$ cat config.mk
export PLATFORM = ihp-sg13g2
export DESIGN_NAME = product_bcd_converter
export DESIGN_NICKNAME = d
export VERILOG_FILES = /design/src/rtl/product_bcd_pkg.sv /design/src/rtl/bcd_digit_adjust.sv /design/src/rtl/product_bcd_converter.sv
export SDC_FILE = /design/constraint.sdc
export NUM_CORES = 1
export LEC_CHECK = 0
export ABC_AREA = 1
export BUFFER_PORTS_ARGS = -buffer_cell sg13g2_buf_1
export CORE_AREA = 22 22 118 121
export CTS_CLUSTER_SIZE = 7
export DETAILED_ROUTE_END_ITERATION = 10
export DIE_AREA = 0 0 140 143
export HOLD_SLACK_MARGIN = 0.05
export SYNTH_ARGS = -nofsm -noshare
export SYNTH_HDL_FRONTEND = slang
export SYNTH_HIERARCHICAL = 1
export SYNTH_SLANG_ARGS = --single-unit
$ cat constraint.sdc
create_clock -name clk -period 1.19 [get_ports clk]
set_input_delay 0.238 -clock clk [delete_from_list [all_inputs] [get_ports clk]]
set_output_delay 0.238 -clock clk [all_outputs]
set_load 0.01 [all_outputs]
$ cat src/rtl/product_bcd_pkg.sv
// Shared types and constants for the product-to-BCD conversion path.
// Default widths match the 4x4 multiplier's 8-bit product.
package product_bcd_pkg;

  typedef enum logic [1:0] {
    StIdle    = 2'd0,
    StConvert = 2'd1,
    StDone    = 2'd2
  } state_e;

  localparam int unsigned BCD_ADJ_THRESH = 5;
  localparam int unsigned BCD_ADJ_ADD    = 3;

  localparam int unsigned IN_W_DEF   = 8;
  localparam int unsigned DIGITS_DEF = 3;

  // Elaboration-time helper for the input/digit range check.
  function automatic longint unsigned pow10(input int unsigned n);
    longint unsigned r;
    r = 64'd1;
    for (int unsigned i = 0; i < n; i++) begin
      r = r * 64'd10;
    end
    return r;
  endfunction

endpackage

$ cat src/rtl/bcd_digit_adjust.sv
// Double-dabble digit correction: adds 3 to a BCD digit that is 5 or more,
// so the following left shift carries correctly into the next digit.
module bcd_digit_adjust
  import product_bcd_pkg::*;
(
  input  logic [3:0] digit_i,
  output logic [3:0] digit_o
);

  always_comb begin
    digit_o = digit_i;
    if (digit_i >= 4'(BCD_ADJ_THRESH)) begin
      digit_o = digit_i + 4'(BCD_ADJ_ADD);
    end
  end

endmodule

$ cat src/rtl/product_bcd_converter.sv
// Sequential binary-to-BCD converter (shift-and-add-3, one bit per clock)
// with valid/ready on both sides and a registered leading-zero mask.
module product_bcd_converter
  import product_bcd_pkg::*;
#(
  parameter int unsigned IN_W   = IN_W_DEF,
  parameter int unsigned DIGITS = DIGITS_DEF
) (
  input  logic                  clk,
  input  logic                  rst,
  input  logic                  in_valid,
  output logic                  in_ready,
  input  logic [IN_W-1:0]       in_bin,
  output logic                  out_valid,
  input  logic                  out_ready,
  output logic [4*DIGITS-1:0]   out_bcd,
  output logic [DIGITS-1:0]     out_lz_mask,
  output logic                  busy
);

  localparam int unsigned BcdW = 4 * DIGITS;
  localparam int unsigned SrW  = BcdW + IN_W;
  localparam int unsigned CntW = $clog2(IN_W + 1);

  if (((64'd1 << IN_W) - 64'd1) > (pow10(DIGITS) - 64'd1)) begin : g_range_check
    $error("product_bcd_converter: DIGITS too small for IN_W");
  end

  state_e            state_q, state_d;
  logic [CntW-1:0]   cnt_q, cnt_d;
  logic [SrW-1:0]    sr_q, sr_d;
  logic [SrW-1:0]    sr_adj, sr_shift;
  logic [BcdW-1:0]   bcd_q, bcd_d;
  logic [DIGITS-1:0] lz_q, lz_d;
  logic [BcdW-1:0]   new_bcd;
  logic [DIGITS-1:0] new_lz;
  logic              zero_run;
  logic              last_shift;

  // Per-digit correction on the BCD half; the binary half passes untouched.
  for (genvar i = 0; i < DIGITS; i++) begin : g_adj
    bcd_digit_adjust u_adj (
      .digit_i (sr_q[IN_W + 4*i +: 4]),
      .digit_o (sr_adj[IN_W + 4*i +: 4])
    );
  end
  assign sr_adj[IN_W-1:0] = sr_q[IN_W-1:0];
  assign sr_shift         = sr_adj << 1;

  assign last_shift = (cnt_q == CntW'(IN_W - 1));
  assign new_bcd    = sr_shift[SrW-1 -: BcdW];

  // A digit is a leading zero when it and every more significant digit is zero.
  always_comb begin
    zero_run = 1'b1;
    new_lz   = '0;
    for (int i = int'(DIGITS) - 1; i >= 1; i--) begin
      zero_run  = zero_run & (new_bcd[4*i +: 4] == 4'd0);
      new_lz[i] = zero_run;
    end
  end

  // State register
  always_ff @(posedge clk or posedge rst) begin
    if (rst) begin
      state_q <= StIdle;
    end else begin
      state_q <= state_d;
    end
  end

  // Next-state logic
  always_comb begin
    state_d = state_q;
    case (state_q)
      StIdle:    if (in_valid)   state_d = StConvert;
      StConvert: if (last_shift) state_d = StDone;
      StDone:    if (out_ready)  state_d = StIdle;
      default:                   state_d = StIdle;
    endcase
  end

  // Output decode, from registered state only
  always_comb begin
    in_ready  = (state_q == StIdle);
    out_valid = (state_q == StDone);
    busy      = (state_q != StIdle);
  end

  // Datapath next-state
  always_comb begin
    sr_d  = sr_q;
    cnt_d = cnt_q;
    bcd_d = bcd_q;
    lz_d  = lz_q;
    if ((state_q == StIdle) && in_valid) begin
      sr_d  = {{BcdW{1'b0}}, in_bin};
      cnt_d = '0;
    end else if (state_q == StConvert) begin
      sr_d  = sr_shift;
      cnt_d = cnt_q + CntW'(1);
      if (last_shift) begin
        bcd_d = new_bcd;
        lz_d  = new_lz;
      end
    end
  end

  always_ff @(posedge clk or posedge rst) begin
    if (rst) begin
      sr_q  <= '0;
      cnt_q <= '0;
      bcd_q <= '0;
      lz_q  <= '0;
    end else begin
      sr_q  <= sr_d;
      cnt_q <= cnt_d;
      bcd_q <= bcd_d;
      lz_q  <= lz_d;
    end
  end

  assign out_bcd     = bcd_q;
  assign out_lz_mask = lz_q;

endmodule

==> results of run 1 <==
[final timing paths]
kind | endpoint | depth (start not counted)
setup reg to reg | out_bcd[9] | 6
hold / removal | sr_q[4] | 3
max in group asynchronous | sr_q[14] | 3
min in group asynchronous | out_bcd[0] | 2
hold reg to reg | out_lz_mask[2] | 2
setup / recovery | out_bcd[9] | 6
[sequential cells by signal, indices dropped and copies added (netlist names)]
register     count
sr_q            20
out_bcd         12
cnt_q            4
out_lz_mask      2
state_q          2
[stage by stage]
stage | utilization (%) | setup slack [ns]
after floorplan | - | 0.0477
after global placement | 40.9 | 0.156
after detailed placement | 40.9 | 0.147
after CTS | 42.3 | 0.129
after global routing | 42.3 | 0.0302
final | 42.3 | 0.138
[layer usage]
metal | GRT usage [%] | vias to the layer above | part of all wire [%]
Metal2 | 11.1 | 643 | 55
Metal3 | 6.78 | 12 | 44
Metal5 | 0 | - | 0
Metal4 | 0 | 0 | 1.2
Metal1 | - | 864 | -
[layout by cell type (no fill, tap or decap), drive strengths merged]
| cell | n |
|---|---|
| buf | 53 |
| xnor2 | 5 |
| nor2b | 4 |
| inv | 31 |
| nor2 | 13 |
| a21oi | 5 |
| a22oi | 1 |
| o21ai | 16 |
| nand2b | 3 |
| tielo | 1 |
| nand2 | 95 |
| nor3 | 2 |
| dfrbpq | 40 |
| nand3 | 17 |
[report_power, final]
group	total [mW]	switching, mW	internal, mW
Clock	0.561	0.284	0.277
Sequential	2.86	0.242	2.61
Combinational	1.57	0.956	0.613
Total	4.99	1.48	3.51
[cell type report]
cell class	count	area (µm²)
fillers	605	5420
flip-flops and latches	40	1960
multi-input cells	161	1350
repair buffers	44	321
inverters	31	201
clock buffers	9	131
tie cells	1	7.26
[worst reg2reg max path, delay by kind of cell (launching register included)]
| kind | cells | stage delay [ns] |
|---|---|---|
| flip-flops | 1 | 0.25 |
| AND/OR/NAND/NOR | 4 | 0.45 |
| buffers and inverters | 2 | 0.24 |
==> metrics.cfg, run 1 <==
[worst_setup_path]
regToRegStartpoint=state_q[0]
slowest_stage=dfrbpq_1
crit_arrival_ns=1.16
cp_common_cell=nand2_1
cpPeakStageDelay_ns=0.25
rrSetupSlack_ns=0.14
worstSetupPathType=flop to flop
cp_max_fo=7
cp_num_buf_inv=2
start_kind=flop
crit_family=simple AND/OR/NAND/NOR gates
critical_path.startpoint=state_q[0]
end_kind=flop
crit_required_ns=1.30
crit_chain=nand2_2 -> inv_4 -> nand3_1 -> buf_1 -> nand2_1 -> nand2_1

[cells_and_area]
areaGrowthSynthToFinish_pct=10.4
fin_cells=286
antenna_cells=0
final_area_mm2=0.00397
layout-drive-gt1-share_pct=10.8
nets=300

[place]
place_hpwl_mm=4.49
place.port_buffers=28
placed_area_mm2=0.00384
place_congestion=0.510
dp_cells=277

[synthesis]
syn_area_per_cell_um2=15.0
netlist_instances=240
synth_fp_nets=252
ys_warn_count=6
netlist_area_mm2=0.00359

[drt]
first_pass_iters=4
vias=1519
drtIter0Drc=85
wl_per_cell_um=20.1
metal4_length_um=68
wl_mm=5.74
antenna_left=0
via_per_inst=5.31
post-route-drc-count=0
wl_metal3_mm=2.50
wl_metal2_mm=3.17

[sta]
maxSlewViolCount=0
whs_ns=0.195
min_period_ns=1.05
finalClockSkew_ns=0.00219
hold_viol=0
fmax_mhz=950
slew_headroom_pct=90.0
fin_crit_sh_pct=88.4
setup_viol=0
rsz0062_at_grt=no
worst_pin_slew_ns=0.252
drv_fanout=0
finalSetupTns_ns=0

[grt]
grt_max_degree=9
first_global_vias=1564
grt_overflow=0
grt_pass1_wl_mm=9.45
antenna_found_initial=0
grt_usage_pct=4.33

[power]
power.density_mw_per_mm2=1260
finalPower_mw=4.99
vdd_drop_max_uv=24400
p_leak_nw=349

[worst_hold_path]
min_path_type=input pin to flop
hp-start=in_bin[4]

[die]
nWellTaps=0
die_y_um=143
rows=26
start_util_pct=38.3
die_area_mm2=0.0200
fp.dieW_um=140
coreArea_mm2=0.00939
io_pins=30

[clock_network]
cts_sinks=40
cts_made_buffers=9
cts.clk_slew.worst_paths_ns=0.04
cts_resized=0
cts_setup_buffers=0
cts_tree=built
cts_max_path_buffers=2
clk_latency_ns=0.23
htreeDepth=3
cts_hold_buf=0
root_buffer=buf_4

[status]
status=finished, final reports clean

[run]
max_cap_viol_count=0

Power figures use the tool's default switching activity.
==> run 2, diff against run 1 <==
==> constraint.sdc (replaced) <==
create_clock -name clk -period 0.9 [get_ports clk]
set_input_delay 0.18 -clock clk [delete_from_list [all_inputs] [get_ports clk]]
set_output_delay 0.18 -clock clk [all_outputs]
set_load 0.01 [all_outputs]
==> metrics.cfg, run 2 (same netlist as run 1, synthesis figures left out) <==
[status]
status=finished with violations
violations=setup timing

[sta]
finalClockSkew_ns=0.00459  ; +0.00239 ns
min_period_ns=0.909  ; -0.143 ns
rsz0062_at_grt=yes
finalSetupTns_ns=-0.00904  ; -0.00904 ns
fin_crit_sh_pct=101  ; +13 points
maxSlewViolCount=0  ; unchanged
setup_viol=1  ; +1
fmax_mhz=1100  ; +16%
hold_viol=0  ; unchanged
worst_pin_slew_ns=0.165  ; -0.0873 ns
drv_fanout=0  ; unchanged
fin_ws_ns=-0.00904  ; -0.147 ns
slew_headroom_pct=93.4  ; +3.5 points

[grt]
antenna_found_initial=0  ; unchanged
grt_overflow=0  ; unchanged
first_global_vias=1648  ; +5.4%
grt_max_degree=9  ; unchanged
grt_pass1_wl_mm=10.2  ; +8.2%
grt_usage_pct=4.65  ; +0.32 points

[worst_setup_path]
cpPeakStageDelay_ns=0.20  ; -0.05 ns
crit_required_ns=1.02  ; -0.28 ns
start_kind=flop
crit_arrival_ns=1.03  ; -0.13 ns
cp_max_fo=3  ; -4
crit_chain=inv_4 -> nand2_2 -> nand2_2 -> nand2_2 -> nand2_2 -> nand2_2 -> nand2_2 -> nor2_2 -> nand2_2 -> nor2_2 -> nand2_2 -> nand2_1
slowest_stage=dfrbpq_2
end_kind=flop
cp_common_cell=nand2_2
worstSetupPathType=flop to flop

[die]
coreArea_mm2=0.00939  ; unchanged
nWellTaps=0  ; unchanged
io_pins=30  ; unchanged
start_util_pct=38.3  ; unchanged
fp.dieW_um=140  ; unchanged
die_y_um=143  ; unchanged
die_area_mm2=0.0200  ; unchanged
rows=26  ; unchanged

[place]
place_hpwl_mm=4.93  ; +9.8%
place_congestion=0.507  ; -0.51%
dp_cells=304  ; +9.7%
placed_area_mm2=0.00415  ; +8.2%
place.port_buffers=28  ; unchanged
place_ws_ns=-0.0448  ; -0.192 ns

[drt]
first_pass_iters=4  ; unchanged
drtIter0Drc=99  ; +16%
via_per_inst=5.07  ; -4.5%
wl_mm=6.40  ; +11%
vias=1634  ; +7.6%
post-route-drc-count=0  ; unchanged
wl_per_cell_um=19.9  ; -0.99%
antenna_left=0  ; unchanged

[clock_network]
cts_hold_buf=0  ; unchanged
cts_tree=built
cts.clk_slew.worst_paths_ns=0.04  ; about the same
htreeDepth=3  ; unchanged
root_buffer=buf_4
cts_made_buffers=9  ; unchanged
clk_latency_ns=0.23  ; about the same
cts_sinks=40  ; unchanged
cts_max_path_buffers=2  ; unchanged

[cells_and_area]
largest_reg_flops=20  ; unchanged
regMostFlops=sr_q
final_area_mm2=0.00449  ; +13%
ff_latch_area_mm2=0.00197  ; +0.74%
multiInputGateArea_mm2=0.00142  ; +5.4%
nets=336  ; +12%
fill_cells=576  ; -4.8%
final_cell_mix=nand2_1, buf_1, dfrbpq_1
layout-drive-gt1-share_pct=26.1  ; +15 points
final_common_cell=nand2_1
fin_cells=322  ; +13%
antenna_cells=0  ; unchanged
areaGrowthSynthToFinish_pct=25.0

[power]
power.density_mw_per_mm2=1650  ; +32%
vdd_drop_max_uv=12400  ; -49%
p_leak_nw=327  ; -6.5%
finalPower_mw=7.43  ; +49%

[run]
max_cap_viol_count=0  ; unchanged

[worst_hold_path]
min_path_type=input pin to flop

run 2: changes by cell type in the layout (fill, tap and decap cells not counted), sizes merged:
cell / change
buf: +36
run 2: through the flow:
step / util (%) / hold WS, ns
3_3_place_gp: 44.2 / 0.273
5_1_grt: 47.9 / 0.123
2_1_floorplan: - / 0.268
4_1_cts: 46.2 / 0.122
6_report: 47.9 / 0.130
3_5_place_dp: 44.2 / 0.276
run 2: worst paths after layout:
path	startpoint	end	slack [ns]	cells past startpoint
setup / recovery	sr_q[12]	out_lz_mask[1]	-0.009	12
setup reg to reg	sr_q[12]	out_lz_mask[1]	-0.009	12
hold / removal	in_bin[0]	sr_q[0]	0.13	3
max in group asynchronous	rst	out_bcd[5]	0.46	3
min in group asynchronous	rst	out_bcd[0]	0.23	2
hold reg to reg	out_bcd[7]	out_bcd[7]	0.28	2
run 2: area by class of cell:
class | count | share of cell area [%]
Sequential cell | 40 | 43.9
Multi-Input combinational cell | 161 | 31.6
Timing Repair Buffer | 80 | 16.7
Inverter | 31 | 4.64
Clock buffer | 9 | 2.91
Tie cell | 1 | 0.162
run 2: where the power goes:
part	internal (mW)	total (mW)	switching [mW]
Combinational	1.33	2.90	1.56
Sequential	3.49	3.79	0.300
Clock	0.366	0.750	0.384
run 2: worst max-delay path, delay by kind of cell, from the launching register on:
kind	cells	cell delay, ns
and+or+nand+nor	11	0.55
buffers and inverters	1	0.03
DFF	1	0.20
run 2: layer usage:
layer   GRT usage (%)  wire, µm
Metal5              0         0
Metal4         0.0486        66
Metal3           6.78      2550
Metal2           12.6      3780
run 2: what timing repair did:
item | in CTS | in global routing
resized for setup | 15 | 28
pin swaps | 3 | 16
endpoints found under the setup margin | 14 | 29
setup buffers | 1 | 8
hold endpoints to repair | 0 | 0
==> run 3, diff against run 2 <==
--- a/config.mk
+++ b/config.mk
@@ -8,10 +8,12 @@
 export ABC_AREA = 1
 export BUFFER_PORTS_ARGS = -buffer_cell sg13g2_buf_1
 export CORE_AREA = 22 22 118 121
+export CTS_CLUSTER_DIAMETER = 120
 export CTS_CLUSTER_SIZE = 7
 export DETAILED_ROUTE_END_ITERATION = 10
 export DIE_AREA = 0 0 140 143
 export HOLD_SLACK_MARGIN = 0.05
+export RECOVER_POWER = 100
 export SYNTH_ARGS = -nofsm -noshare
 export SYNTH_HDL_FRONTEND = slang
 export SYNTH_HIERARCHICAL = 1
==> constraint.sdc (replaced) <==
create_clock -name clk -period 1 [get_ports clk]
set_input_delay 0.2 -clock clk [delete_from_list [all_inputs] [get_ports clk]]
set_output_delay 0.2 -clock clk [all_outputs]
set_load 0.01 [all_outputs]
==> metrics.cfg, run 3 (same netlist as run 1, synthesis figures left out) <==
[status]
status=finished, final reports clean

[die]
io_pins=30  ; unchanged
fp.dieW_um=140  ; unchanged
die_area_mm2=0.0200  ; unchanged
die_y_um=143  ; unchanged
nWellTaps=0  ; unchanged
start_util_pct=38.3  ; unchanged
coreArea_mm2=0.00939  ; unchanged
rows=26  ; unchanged

[grt]
antenna_found_initial=0  ; unchanged
grt_pass1_wl_mm=9.57  ; -6.4%
first_global_vias=1592  ; -3.4%
grt_overflow=0  ; unchanged
grt_max_degree=9  ; unchanged
grt_usage_pct=4.37  ; -0.28 points

[drt]
post-route-drc-count=0  ; unchanged
via_per_inst=5.31  ; +4.7%
wl_mm=5.95  ; -6.9%
drtIter0Drc=76  ; -23%
metal4_length_um=229  ; +250%
first_pass_iters=4  ; unchanged
wl_metal2_mm=3.20  ; -15%
wl_per_cell_um=20.0  ; +0.91%
antenna_left=0  ; unchanged
wl_metal3_mm=2.52  ; -0.98%
vias=1578  ; -3.4%

[worst_setup_path]
worstSetupPathType=flop to flop
critical_path.startpoint=sr_q[12]
end_kind=flop
rrSetupSlack_ns=0.05  ; +0.06 ns
regToRegStartpoint=sr_q[12]
start_kind=flop
crit_chain=inv_4 -> nand2_2 -> nand2_2 -> nand2_2 -> nand2_2 -> nand2_1 -> nand2_2 -> nor2_2 -> nand2_1 -> nor2_1 -> nand2_1 -> nand2_1
slowest_stage=dfrbpq_2
cpPeakStageDelay_ns=0.20  ; about the same
crit_arrival_ns=1.06  ; +0.03 ns
worst_r2r_path_depth=12  ; unchanged
crit_family=simple AND/OR/NAND/NOR gates
r2r_end=out_lz_mask[1]
cp_num_buf_inv=1  ; unchanged
cp_max_fo=4  ; +1
endpoint=out_lz_mask[1]
cp_common_cell=nand2_2
cp.depth=12  ; unchanged
crit_required_ns=1.11  ; +0.09 ns

[sta]
slew_headroom_pct=91.1  ; -2.3 points
rsz0062_at_grt=yes
hold_viol=0  ; unchanged
fmax_mhz=1060  ; -3.9%
finalClockSkew_ns=0.00505  ; +0.000464 ns
fin_crit_sh_pct=94.6  ; -6.4 points
setup_viol=0  ; -1
drv_fanout=0  ; unchanged
fin_ws_ns=0.0542  ; +0.0632 ns
finalSetupTns_ns=0  ; +0.00904 ns
maxSlewViolCount=0  ; unchanged
worst_pin_slew_ns=0.223  ; +0.0586 ns
min_period_ns=0.946  ; +0.0368 ns

[cells_and_area]
layout-drive-gt1-share_pct=15.5  ; -11 points
final_common_cell=nand2_1
nets=311  ; -7.4%
regMostFlops=sr_q
final_area_mm2=0.00409  ; -8.9%
fill_cells=586  ; +1.7%
fin_cells=297  ; -7.8%
largest_reg_flops=20  ; unchanged
areaGrowthSynthToFinish_pct=13.9
final_cell_mix=nand2_1, buf_1, dfrbpq_1
antenna_cells=0  ; unchanged

[clock_network]
cts.clk_slew.worst_paths_ns=0.04  ; about the same
cts_max_path_buffers=2  ; unchanged
htreeDepth=3  ; unchanged
cts_sinks=40  ; unchanged
cts_made_buffers=9  ; unchanged
clk_latency_ns=0.23  ; about the same
cts_tree=built
root_buffer=buf_4

[place]
place_congestion=0.508  ; +0.12%
place_ws_ns=0.00116  ; +0.0459 ns
place.port_buffers=28  ; unchanged
placed_area_mm2=0.00390  ; -6.1%
dp_cells=284  ; -6.6%
place_hpwl_mm=4.66  ; -5.5%

[power]
p_leak_nw=348  ; +6.4%
finalPower_mw=6.14  ; -17%
vdd_drop_max_uv=13200  ; +6.1%
power.density_mw_per_mm2=1500  ; -9.3%

[run]
max_cap_viol_count=0  ; unchanged

[worst_hold_path]
min_path_type=input pin to flop

-- run 3: cell count changes in the layout (fill, tap and decap cells not counted), moves of 2 or more --
cell,before,now
buf_2,14,3
nand2_1,74,81
nor2_1,5,10
inv_1,21,23
nand2_2,21,14
nor2_2,8,3
buf_1,56,51
buf_8,8,0
dfrbpq_2,8,5
dfrbpq_1,32,35
-- run 3: worst min path at each step --
stage	startpoint	endpoint	cells past startpoint	slack (ns)
after floorplan	sr_q[0]	sr_q[0]	2	0.27
after global placement	out_bcd[7]	out_bcd[7]	2	0.27
after detailed placement	out_bcd[8]	out_bcd[8]	2	0.28
after CTS	in_bin[0]	sr_q[0]	3	0.14
after global routing	in_bin[1]	sr_q[1]	3	0.14
final	in_bin[0]	sr_q[0]	3	0.15
-- run 3: per-layer routing --
metal	up-vias	global-route usage, %	part of all wire (%)
Metal5	-	0	0
Metal4	0	0	3.8
Metal1	882	-	-
Metal2	665	11.4	54
Metal3	31	6.74	42
-- run 3: report_power, final --
part | internal [mW] | switching, mW
clock network | 0.329 | 0.333
logic | 0.847 | 1.22
registers | 3.13 | 0.282
-- run 3: cell type report --
class / count / area (µm²) / area share [%]
sequential: 40 / 1970 / 48.1
timing repair buffer: 55 / 412 / 10.1
clock buffer: 9 / 131 / 3.19
inverter: 31 / 201 / 4.92
tie: 1 / 7.26 / 0.177
multi-input combinational: 161 / 1370 / 33.6
-- run 3: timing repair --
item / 4_1_cts / 5_1_grt
gates cloned: 0 / 0
endpoints found under the setup margin: 1 / 13
setup buffers: 0 / 4
pin swaps: 0 / 7
resized for setup: 2 / 12
hold buffers: 0 / 0
hold endpoints to repair: 0 / 0
-- run 3: metrics by stage --
stage	util [%]	hold WS (ns)
floorplan	-	0.268
global placement	41.5	0.273
detailed placement	41.5	0.278
CTS	43.0	0.143
global route	43.6	0.142
finish	43.6	0.152
-- run 3: worst register-to-register path: stages, from the launching register on --
cell and delay [ns]:
dfrbpq_2 0.20, inv_4 0.04, nand2_2 0.04, nand2_2 0.06, nand2_2 0.06, nand2_2 0.05, nand2_1 0.04, nand2_2 0.07
nor2_2 0.06, nand2_1 0.06, nor2_1 0.07, nand2_1 0.06, nand2_1 0.03
